`src/rtl/pipeadd3_accum_pkg.sv`:
```
// Shared constants and state encoding for the pipeline-adder block accumulator.
// The adder latency lives here so the adder and this consumer agree on it.
package pipeadd3_accum_pkg;

  localparam int unsigned DefWidth    = 16;
  localparam int unsigned DefAccWidth = 24;
  localparam int unsigned DefCount    = 4;
  localparam int unsigned AdderLat    = 2;

  typedef enum logic [0:0] {
    StAccum,
    StHold
  } acc_state_e;

endpackage

```
`src/rtl/pipeadd3_accum_valid_delay_line.sv`:
```
// Shift register that delays the launch strobe so it lines up with the adder output.
module valid_delay_line #(
  parameter int unsigned DEPTH = 2
) (
  input  logic clk,
  input  logic rst_n,
  input  logic in_valid,
  output logic s_valid
);

  logic [DEPTH-1:0] shift_q;

  always_ff @(posedge clk or negedge rst_n) begin
    if (!rst_n) begin
      shift_q <= '0;
    end else begin
      shift_q[0] <= in_valid;
      for (int i = 1; i < DEPTH; i++) begin
        shift_q[i] <= shift_q[i-1];
      end
    end
  end

  assign s_valid = shift_q[DEPTH-1];

endmodule

```
`src/rtl/pipeadd3_accum.sv`:
```
// Accumulates COUNT aligned adder sums per block and presents each block result
// on a valid/ready output register, holding one completed block under backpressure.
module pipeadd3_accum
  import pipeadd3_accum_pkg::*;
#(
  parameter int unsigned WIDTH     = DefWidth,
  parameter int unsigned ACC_WIDTH = DefAccWidth,
  parameter int unsigned COUNT     = DefCount,
  parameter int unsigned LAT       = AdderLat
) (
  input  logic                 clk,
  input  logic                 rst_n,
  input  logic                 in_valid,
  output logic                 in_ready,
  input  logic [WIDTH-1:0]     sum,
  output logic                 out_valid,
  input  logic                 out_ready,
  output logic [ACC_WIDTH-1:0] out_acc,
  output logic                 out_ovf,
  output logic                 drop_err
);

  localparam int unsigned CntW = $clog2(COUNT);
  localparam logic [CntW-1:0] CntLast = CntW'(COUNT - 1);

  logic s_valid;

  valid_delay_line #(
    .DEPTH (LAT)
  ) u_valid_delay_line (
    .clk      (clk),
    .rst_n    (rst_n),
    .in_valid (in_valid),
    .s_valid  (s_valid)
  );

  acc_state_e           state_q, state_d;
  logic [ACC_WIDTH-1:0] acc_q, acc_d;
  logic [CntW-1:0]      cnt_q, cnt_d;
  logic                 ovf_blk_q, ovf_blk_d;
  logic                 out_valid_q, out_valid_d;
  logic [ACC_WIDTH-1:0] out_acc_q, out_acc_d;
  logic                 out_ovf_q, out_ovf_d;
  logic                 drop_err_q, drop_err_d;

  logic [ACC_WIDTH:0]   add_full;
  logic [ACC_WIDTH-1:0] add_sum;
  logic                 add_carry;

  assign add_full  = {1'b0, acc_q} + {1'b0, ACC_WIDTH'(sum)};
  assign add_sum   = add_full[ACC_WIDTH-1:0];
  assign add_carry = add_full[ACC_WIDTH];

  always_comb begin
    state_d     = state_q;
    acc_d       = acc_q;
    cnt_d       = cnt_q;
    ovf_blk_d   = ovf_blk_q;
    out_valid_d = out_valid_q;
    out_acc_d   = out_acc_q;
    out_ovf_d   = out_ovf_q;
    drop_err_d  = drop_err_q;

    if (out_valid_q && out_ready) begin
      out_valid_d = 1'b0;
    end

    unique case (state_q)
      StAccum: begin
        if (s_valid) begin
          if (cnt_q == CntLast) begin
            if (!out_valid_q || out_ready) begin
              out_valid_d = 1'b1;
              out_acc_d   = add_sum;
              out_ovf_d   = ovf_blk_q | add_carry;
              acc_d       = '0;
              cnt_d       = '0;
              ovf_blk_d   = 1'b0;
            end else begin
              // Output register busy: park the finished block in the accumulator.
              acc_d     = add_sum;
              ovf_blk_d = ovf_blk_q | add_carry;
              state_d   = StHold;
            end
          end else begin
            acc_d     = add_sum;
            cnt_d     = cnt_q + CntW'(1);
            ovf_blk_d = ovf_blk_q | add_carry;
          end
        end
      end
      StHold: begin
        if (s_valid) begin
          drop_err_d = 1'b1;
        end
        if (out_ready) begin
          out_valid_d = 1'b1;
          out_acc_d   = acc_q;
          out_ovf_d   = ovf_blk_q;
          acc_d       = '0;
          cnt_d       = '0;
          ovf_blk_d   = 1'b0;
          state_d     = StAccum;
        end
      end
      default: state_d = StAccum;
    endcase
  end

  always_ff @(posedge clk or negedge rst_n) begin
    if (!rst_n) begin
      state_q     <= StAccum;
      acc_q       <= '0;
      cnt_q       <= '0;
      ovf_blk_q   <= 1'b0;
      out_valid_q <= 1'b0;
      out_acc_q   <= '0;
      out_ovf_q   <= 1'b0;
      drop_err_q  <= 1'b0;
    end else begin
      state_q     <= state_d;
      acc_q       <= acc_d;
      cnt_q       <= cnt_d;
      ovf_blk_q   <= ovf_blk_d;
      out_valid_q <= out_valid_d;
      out_acc_q   <= out_acc_d;
      out_ovf_q   <= out_ovf_d;
      drop_err_q  <= drop_err_d;
    end
  end

  assign in_ready  = (state_q == StAccum);
  assign out_valid = out_valid_q;
  assign out_acc   = out_acc_q;
  assign out_ovf   = out_ovf_q;
  assign drop_err  = drop_err_q;

endmodule

```
`config.mk`:
```
export PLATFORM = ihp-sg13g2
export DESIGN_NAME = pipeadd3_accum
export DESIGN_NICKNAME = d
export VERILOG_FILES = /design/src/rtl/pipeadd3_accum_pkg.sv /design/src/rtl/pipeadd3_accum_valid_delay_line.sv /design/src/rtl/pipeadd3_accum.sv
export SDC_FILE = /design/constraint.sdc
export NUM_CORES = 1
export LEC_CHECK = 0
export BUFFER_PORTS_ARGS = -buffer_cell sg13g2_buf_2
export CORE_MARGIN = 18
export CORE_UTILIZATION = 45
export DETAILED_ROUTE_END_ITERATION = 6
export GPL_TIMING_DRIVEN = 0
export PLACE_DENSITY = 0.7
export SYNTH_ARGS = -nofsm -noshare
export SYNTH_HDL_FRONTEND = slang
export SYNTH_SLANG_ARGS = --single-unit
```
`constraint.sdc`:
```
create_clock -name clk -period 4.2 [get_ports clk]
set_clock_uncertainty 0.2 [all_clocks]
set_input_delay 0.21 -clock clk [delete_from_list [all_inputs] [get_ports clk]]
set_output_delay 0.21 -clock clk [all_outputs]
set_load 0.05 [all_outputs]
```
==> impl_metrics.ini, run 1 <==
[outcome]
status = finished, violations left
violations = max-fanout violations

[clocking]
clock_sinks = 57
cts_resized = 0
clock_latency_ns = 0.33
htree_levels = 4
cts_tree = built
clkTransAtPathRegs_ns = 0.03
numCtsBuffers = 17
cts_root_buffer = buf_4
postCtsSetupRepairBufs = 0
clockBufferDepth = 2

[floorplan]
fp.dieW_um = 161
rows = 32
die_area_um2 = 25800
core_area_um2 = 15000
tapCellCount = 0
io_pins = 48
start_util = 0.466
die_h_um = 161

[logic_synthesis]
postSynthCellCount = 478
syn_area_per_cell_um2 = 14.7
synth.cells.most_frequent = nand2_1, dfrbpq_1, o21ai_1
yosysSeqAreaShare = 0.399
synth-main-ff-cell = dfrbpq_1
yosysWarnings = 1
yosys-top-cells-area = dfrbpq_1, o21ai_1, nand2_1, a21o_1, xnor2_1
syn-num-nets = 498
synth_top_area_frac = 0.399
yosysMostFrequentCell = nand2_1
yosys.area.top_type = dfrbpq_1
synth_area_um2 = 7000
yosysUniqueCellTypes = 32
synth_seq_cells = 57

[power]
irDropWorstVdd_uv = 5040
p_per_area_nw_per_um2 = 323
p_leak_nw = 470

[grt]
gr-total-overflow = 0
grt_max_degree = 17
grt_pass1_wl_um = 25600
antenna_found_initial = 0
grt_usage = 0.0888
grt_pass1_vias = 3745

[sta]
final-setup-viol-count = 0
worst_pin_slew_ns = 0.413
max_freq_ghz = 0.413
setup_tns_ns = 0
min_period_ns = 2.42
rsz0062_at_grt = no
drv_fanout = 1
slew-limit-headroom = 0.835
min_period_over_period = 0.577
finalMaxSlewViolations = 0
finalHoldViolations = 0

[layout]
syn_to_final_growth_pct = 16.4
multi_input_area_um2 = 3640
ff_latch_area_um2 = 2790
num-fill-cells = 882
nets = 599
layout.cells.non_filler = 584
diodes = 0
drive_gt1_frac = 0.147

[worst_setup_path]
path_class = in -> reg
critPathArrivalTime_ns = 2.43
critPathBufInv = 6
r2r_cells = 12
path_depth = 14
cp-start-kind = input port
r2r_end = out_acc[21]
cpPeakStageDelay_ns = 0.38
r2r_setup_slack_ns = 1.85
critical-path-slowest-cell = a221oi_1
path_max_fanout = 8
endpoint_kind = flip-flop
startpoint = sum[0]
worstSetupEndpoint = out_acc[21]
crit_required_ns = 4.21
r2r-start = acc_q[0]
path_cells = dlygate4sd3_1 > buf_2 > a22oi_1 > or3_1 > a221oi_1 > or3_1 > buf_8 > a22oi_1 > buf_4 > buf_8 > buf_1 > nor4_2 > xnor2_1 > o21ai_1
path_delay_family = buffers and inverters

[placed_design]
hpwl_um = 12700
io_buffers = 43
place_congestion = 0.476
place_inst = 555

[drt]
drt_iter0_markers = 286
drc = 0
routed_wl_um = 16400
drtAntennaViolNets = 0
viasPerCell = 6.41
drt-wirelength-per-cell_um = 28.1
dr.pass1.iters = 4
vias = 3744

[job]
drv_cap = 0

[worst_hold_path]
hold_class = in -> reg
## how the worst min path moves through the flow
stage / from / to / slack, ns / cells after the start
after global routing: sum[4] / acc_q[4] / 0.008 / 4
after CTS: sum[5] / acc_q[5] / 0.0004 / 4
final: sum[5] / acc_q[5] / 0.01 / 4
after global placement: u_valid_delay_line.shift_q[0] / u_valid_delay_line.shift_q[1] / -0.02 / 0
after detailed placement: u_valid_delay_line.shift_q[0] / u_valid_delay_line.shift_q[1] / -0.01 / 0
after floorplan: u_valid_delay_line.shift_q[0] / u_valid_delay_line.shift_q[1] / -0.02 / 0
## metrics by stage
stage | total power, mW | cell area [um2] | worst slack [ns] | hold WS [ns] | utilization
floorplan | 1.86 | 7000 | 2.37 | -0.0164 | -
finish | 2.63 | 8150 | 1.78 | 0.0114 | 0.542
CTS | 2.64 | 8150 | 1.80 | 0.000363 | 0.542
global placement | 2.10 | 7390 | 2.04 | -0.0150 | 0.492
global route | 2.78 | 8150 | 1.65 | 0.00824 | 0.542
detailed placement | 2.17 | 7640 | 1.81 | -0.0142 | 0.508
## registers in the layout, summed over array words and instances, names as in the netlist, 2 cells and up
signal                      count
u_valid_delay_line.shift_q      2
out_acc                        24
acc_q                          24
cnt_q                           2
## per-layer routing
layer | up-vias | global-route usage | wire, um
Metal5 | - | 0 | 95
Metal4 | 7 | 0.00282 | 1110
Metal3 | 145 | 0.135 | 7090
Metal2 | 1678 | 0.228 | 8100
Metal1 | 1914 | - | -
## report_power, final
group / total [mW] / internal (mW) / switching [mW]
Clock: 0.466 / 0.291 / 0.174
Combinational: 1.10 / 0.422 / 0.676
Sequential: 1.07 / 1.00 / 0.0649
## placed cells by master, fill, tap and decap left out, types with 6 or more instances in the layout
master	netlist	final
a21o_1	32	32
a21oi_1	21	21
a22oi_1	6	6
and2_1	9	9
and3_1	6	6
buf_1	25	59
buf_2	4	47
buf_4	9	10
buf_8	5	21
dfrbpq_1	57	57
inv_1	14	21
nand2_1	59	59
nand2b_1	9	9
nand3_1	28	28
nand3b_1	6	6
nand4_1	13	13
nor2_1	31	31
nor3_1	25	25
nor4_2	6	6
o21ai_1	48	48
or2_1	9	9
or4_1	7	7
xnor2_1	20	20
xor2_1	9	9
## tightest hold or removal path, cell delays in order
cell and delay [ns]:
buf_2 0.08, xnor2_1 0.11, a22oi_1 0.08, inv_1 0.03
## final cells by class
| type | count | share of cell area |
|---|---|---|
| repair buffers | 82 | 0.0881 |
| plain buffers | 44 | 0.0590 |
| clock buffers | 17 | 0.0481 |
| multi-input cells | 362 | 0.447 |
| flip-flops and latches | 57 | 0.343 |
| clock inverters | 7 | 0.00467 |
| inverters | 15 | 0.0107 |
## kinds of logic (layout without fill, tap and decap cells)
logic type,count (synthesis),count (layout),share of synthesized area
multiplexers,2,2,0.00518
buffers and inverters,59,165,0.0811
AO/OA/AOI/OAI,110,110,0.163
flip-flops,57,57,0.399
AND/OR/NAND/NOR,221,221,0.292
XOR/XNOR,29,29,0.0601
## what timing repair did
item / in CTS / in global routing
hold buffers: 5 / 0
setup endpoints to repair: 0 / 0
endpoints found under the hold margin: 6 / 0
Power figures use the tool's default switching activity.
==> run 2, diff against run 1 <==
==> constraint.sdc (replaced) <==
create_clock -name clk -period 2.42 [get_ports clk]
set_clock_uncertainty 0.2 [all_clocks]
set_input_delay 0.121 -clock clk [delete_from_list [all_inputs] [get_ports clk]]
set_output_delay 0.121 -clock clk [all_outputs]
set_load 0.05 [all_outputs]
==> run 2 against run 1 <==
Against the previous run:
- the run still ends with max-fanout violations unresolved
- sequential share of layout area down 0.96 points
- clock power up 73%
- sequential power up 73%
- global-route usage about the same
- count of clock-buffer cells in the layout unchanged
- via count up 2.4%
- power up 74%
- utilization up 1.6 points
- hold slack better by 0.033 ns
- largest cell class unchanged
- cell count up 2.7%
- cell area up 2.9%
==> impl_metrics.ini, run 2 (same netlist as run 1, synthesis figures left out) <==
[outcome]
status = finished, violations left
violations = max-fanout violations

[floorplan]
io_pins = 48
fp.dieW_um = 161
start_util = 0.466
rows = 32
die_h_um = 161
core_area_um2 = 15000
tapCellCount = 0
die_area_um2 = 25800

[clocking]
cts_resized = 0
clock_latency_ns = 0.33
clkTransAtPathRegs_ns = 0.03
htree_levels = 4
clock_sinks = 57
cts_root_buffer = buf_4
cts_tree = built
numCtsBuffers = 17
clockBufferDepth = 2

[sta]
min_period_ns = 2.28
final-setup-viol-count = 0
finalMaxSlewViolations = 0
slew-limit-headroom = 0.860
max_freq_ghz = 0.439
worst_pin_slew_ns = 0.351
finalHoldViolations = 0
min_period_over_period = 0.941
setup_tns_ns = 0
rsz0062_at_grt = no
drv_fanout = 1

[worst_setup_path]
r2r-start = state_q
path_class = reg -> reg
crit_required_ns = 2.42
endpoint_kind = flip-flop
path_max_fanout = 8
r2r_end = out_ovf
cp-start-kind = flip-flop
r2r_setup_slack_ns = 0.14
critPathArrivalTime_ns = 2.28
r2r_cells = 10

[drt]
drt_iter0_markers = 343
drc = 0
drt-wirelength-per-cell_um = 27.8
routed_wl_um = 16700
dr.pass1.iters = 5
vias = 3832
drtAntennaViolNets = 0
viasPerCell = 6.39

[grt]
gr-total-overflow = 0
grt_usage = 0.0892
grt_pass1_vias = 3800
grt_max_degree = 17
grt_pass1_wl_um = 25800
antenna_found_initial = 0

[power]
intPower_mw = 2.99
p_per_area_nw_per_um2 = 547
pwr-share-clk = 0.175
p_leak_nw = 460
p_sw_frac = 0.348
p_seq_frac = 0.404
p_comb_frac = 0.421
irDropWorstVdd_uv = 9220
power.switching_mw = 1.60

[job]
drv_cap = 0

[worst_hold_path]
hold_path_depth = 4
whs_endpoint = acc_q[10]
hold_class = in -> reg
hp-start = sum[10]

[layout]
postLayoutCoreUtil = 0.558
syn_to_final_growth_pct = 19.8
drive_gt1_frac = 0.145
final_common_cell = buf_1
nets = 615
diodes = 0
final_cell_mix = buf_1, nand2_1, dfrbpq_1

[placed_design]
io_buffers = 43
hpwl_um = 12700
place_congestion = 0.476
-- run 2: cell types whose count changed in the layout (fill, tap and decap cells not counted), sizes merged --
cell / change
buf: +3
dlygate4sd3: +13
-- run 2: critical path: stages, from the launching register on --
cell           delay, ns
dfrbpq_1            0.20
inv_4               0.05
buf_1               0.18
nand2_1             0.11
nand2_1             0.23
nand2_1             0.18
buf_4               0.15
buf_1               0.21
dlygate4sd1_1       0.27
buf_1               0.25
a22oi_1             0.12
-- run 2: per-layer routing --
metal | GRT usage | wire length, um | up-vias
Metal4 | 0.00282 | 1020 | 3
Metal2 | 0.230 | 8450 | 1739
Metal5 | 0 | 33 | -
Metal1 | - | - | 1944
Metal3 | 0.136 | 7160 | 146
-- run 2: repair_timing --
action | in CTS | in global routing
endpoints found under the hold margin | 28 | 0
hold buffers | 18 | 0
setup endpoints to repair | 0 | 9
setup buffers | 0 | 3
-- run 2: final cells by class --
cell class	instances	area [um2]
fillers	869	6650
clock inverters	7	38.1
inverters	15	87.1
multi-input cells	362	3640
plain buffers	44	481
repair buffers	98	954
flip-flops and latches	57	2790
clock buffers	17	392
-- run 2: how the worst max path moves through the flow --
stage	start	endpoint	slack, ns
after floorplan	acc_q[1]	out_acc[22]	0.59
after global placement	acc_q[1]	out_ovf	0.31
after detailed placement	acc_q[0]	out_acc[21]	0.08
after CTS	acc_q[0]	out_acc[18]	0.07
after global routing	state_q	out_ovf	0.01
final	state_q	out_ovf	0.14
-- run 2: power by group through the flow --
stage          combinational [mW]  sequential [mW]  clock, mW
6_report                     1.93             1.85      0.805
5_1_grt                      2.10             1.88      0.870
4_1_cts                      1.92             1.85      0.820
3_5_place_dp                 1.89             1.87          0
3_3_place_gp                 1.78             1.86          0
2_1_floorplan                1.13             2.10          0
-- run 2: stage by stage --
step | setup slack (ns) | hold slack, ns | cells | cell area (um2) | total power, mW
2_1_floorplan | 0.594 | -0.0468 | 478 | 7000 | 3.23
3_3_place_gp | 0.307 | -0.0150 | 521 | 7390 | 3.64
3_5_place_dp | 0.0783 | -0.0142 | 555 | 7640 | 3.76
4_1_cts | 0.0710 | 0.0280 | 597 | 8360 | 4.59
5_1_grt | 0.0135 | 0.0235 | 600 | 8390 | 4.85
6_report | 0.142 | 0.0446 | 600 | 8390 | 4.59
==> run 3, diff against run 2 <==
==> constraint.sdc (replaced) <==
create_clock -name clk -period 2.2 [get_ports clk]
set_clock_uncertainty 0.2 [all_clocks]
set_input_delay 0.11 -clock clk [delete_from_list [all_inputs] [get_ports clk]]
set_output_delay 0.11 -clock clk [all_outputs]
set_load 0.05 [all_outputs]
==> run 3 against run 2 <==
Against the previous run:
- the flow still finishes with violations (max-fanout violations)
- via count shrank 0.21%
- sequential share of layout area shrank 0.11 points
- critical path type unchanged
- first-iteration DRC count grew 1.7%
- highest routed layer is now Metal4
- hold slack lost 0.025 ns
- die area is the same
- critical path depth is the same
- largest cell class unchanged
==> impl_metrics.ini, run 3 (same netlist as run 1, synthesis figures left out) <==
[outcome]
status = finished, violations left
violations = max-fanout violations

[power]
p_per_area_nw_per_um2 = 602
p_leak_nw = 458
irDropWorstVdd_uv = 11000

[placed_design]
place_congestion = 0.476
post_dp_cell_area_um2 = 7640
io_buffers = 43
hpwl_um = 12700
place_inst = 555
pre_cts_slack_ns = -0.142

[job]
drv_cap = 0

[floorplan]
io_pins = 48
fp.dieW_um = 161
tapCellCount = 0
die_h_um = 161
core_area_um2 = 15000
start_util = 0.466
die_area_um2 = 25800
rows = 32

[clocking]
clockBufferDepth = 2
htree_levels = 4
clkTransAtPathRegs_ns = 0.03
numCtsBuffers = 17
clock_sinks = 57
cts_root_buffer = buf_4
cts_tree = built
clock_latency_ns = 0.34

[drt]
wl_metal2_um = 8250
wl_metal4_um = 1230
wl_metal3_um = 7250
vias = 3824
viasPerCell = 6.36
drt_iter0_markers = 349
drc = 0
routed_wl_um = 16700
drtAntennaViolNets = 0
drt-wirelength-per-cell_um = 27.8
dr.pass1.iters = 4

[sta]
finalHoldViolations = 0
final-setup-viol-count = 0
drv_fanout = 1
slew-limit-headroom = 0.882
min_period_ns = 2.09
fin_ws_ns = 0.113
finalMaxSlewViolations = 0
worst_pin_slew_ns = 0.296
max_freq_ghz = 0.479
rsz0062_at_grt = no
min_period_over_period = 0.948

[layout]
diodes = 0
postLayoutCoreUtil = 0.560
ff_latch_area_um2 = 2800
layout.cells.non_filler = 601
syn_to_final_growth_pct = 20.3
final_cell_mix = nand2_1, buf_1, buf_2, dfrbpq_1, o21ai_1
multi_input_area_um2 = 3660
nets = 616
drive_gt1_frac = 0.165
num-fill-cells = 864
fin_area_um2 = 8430
final_common_cell = nand2_1

[worst_hold_path]
whs_endpoint = out_acc[9]
hp-start = sum[9]
hold_class = in -> reg
hold_path_depth = 5

[worst_setup_path]
r2r_setup_slack_ns = 0.11
path_class = reg -> reg
r2r-start = state_q
critPathArrivalTime_ns = 2.09
cp-start-kind = flip-flop
r2r_cells = 10
endpoint_kind = flip-flop
path_max_fanout = 8
crit_required_ns = 2.20
r2r_end = out_acc[18]

[grt]
grt_usage = 0.0897
gr-total-overflow = 0
grt_max_degree = 17
grtUsagemetal4 = 0.00282
busiest_layer = Metal2
grt_pass1_vias = 3819
metal3_usage = 0.136
antenna_found_initial = 0
grt_pass1_wl_um = 25900
grt_util_metal2 = 0.232
run 3: cell types whose count changed in the layout (fill, tap and decap cells not counted), sizes merged:
cell  change
buf       +1
run 3: worst max-delay path by stage:
stage	from	end	slack (ns)	cells after the start
2_1_floorplan	acc_q[1]	out_acc[22]	0.37	11
3_3_place_gp	acc_q[1]	out_ovf	0.09	10
3_5_place_dp	acc_q[0]	out_acc[21]	-0.14	12
4_1_cts	state_q	out_acc[18]	0.02	10
5_1_grt	acc_q[9]	out_acc[18]	0.003	14
6_report	state_q	out_acc[18]	0.11	10
run 3: metrics by stage:
step	power, mW	TNS (ns)	hold slack, ns
after CTS	5.06	0	0.0170
after floorplan	3.56	0	-0.0578
after global placement	4.00	0	-0.0150
after global routing	5.36	0	0.0125
after detailed placement	4.13	-1.22	-0.0142
final	5.07	0	0.0200
run 3: cell type report:
type / instances / area share
timing repair buffer: 99 / 0.116
buffer: 44 / 0.0571
clock inverter: 7 / 0.00452
clock buffer: 17 / 0.0465
sequential: 57 / 0.332
multi-input combinational: 362 / 0.434
inverter: 15 / 0.0103
run 3: layer usage:
| layer | up-vias | share of wire |
|---|---|---|
| Metal2 | 1732 | 0.49 |
| Metal1 | 1944 | - |
| Metal4 | 0 | 0.073 |
| Metal3 | 148 | 0.43 |
| Metal5 | - | 0 |
run 3: critical path: stages (launching register included):
cell and delay, ns:
dfrbpq_1 0.20, buf_1 0.11, buf_1 0.17, nand2_1 0.12, nand2_2 0.12, nand2_1 0.16, buf_4 0.13, buf_1 0.18
dlygate4sd1_1 0.27, buf_2 0.17, o21ai_1 0.12
run 3: where the power goes:
part | total, mW | internal (mW) | switching (mW)
Sequential | 2.04 | 1.91 | 0.125
Clock | 0.890 | 0.557 | 0.333
Combinational | 2.14 | 0.837 | 1.30
Total | 5.07 | 3.31 | 1.76
run 3: repair_timing:
action,CTS,global route
endpoints found under the setup margin,19,19
gates cloned,0,0
setup buffers,2,2
hold endpoints to repair,29,0
pin swaps,1,2
gates resized for setup,3,9
hold buffers,18,0
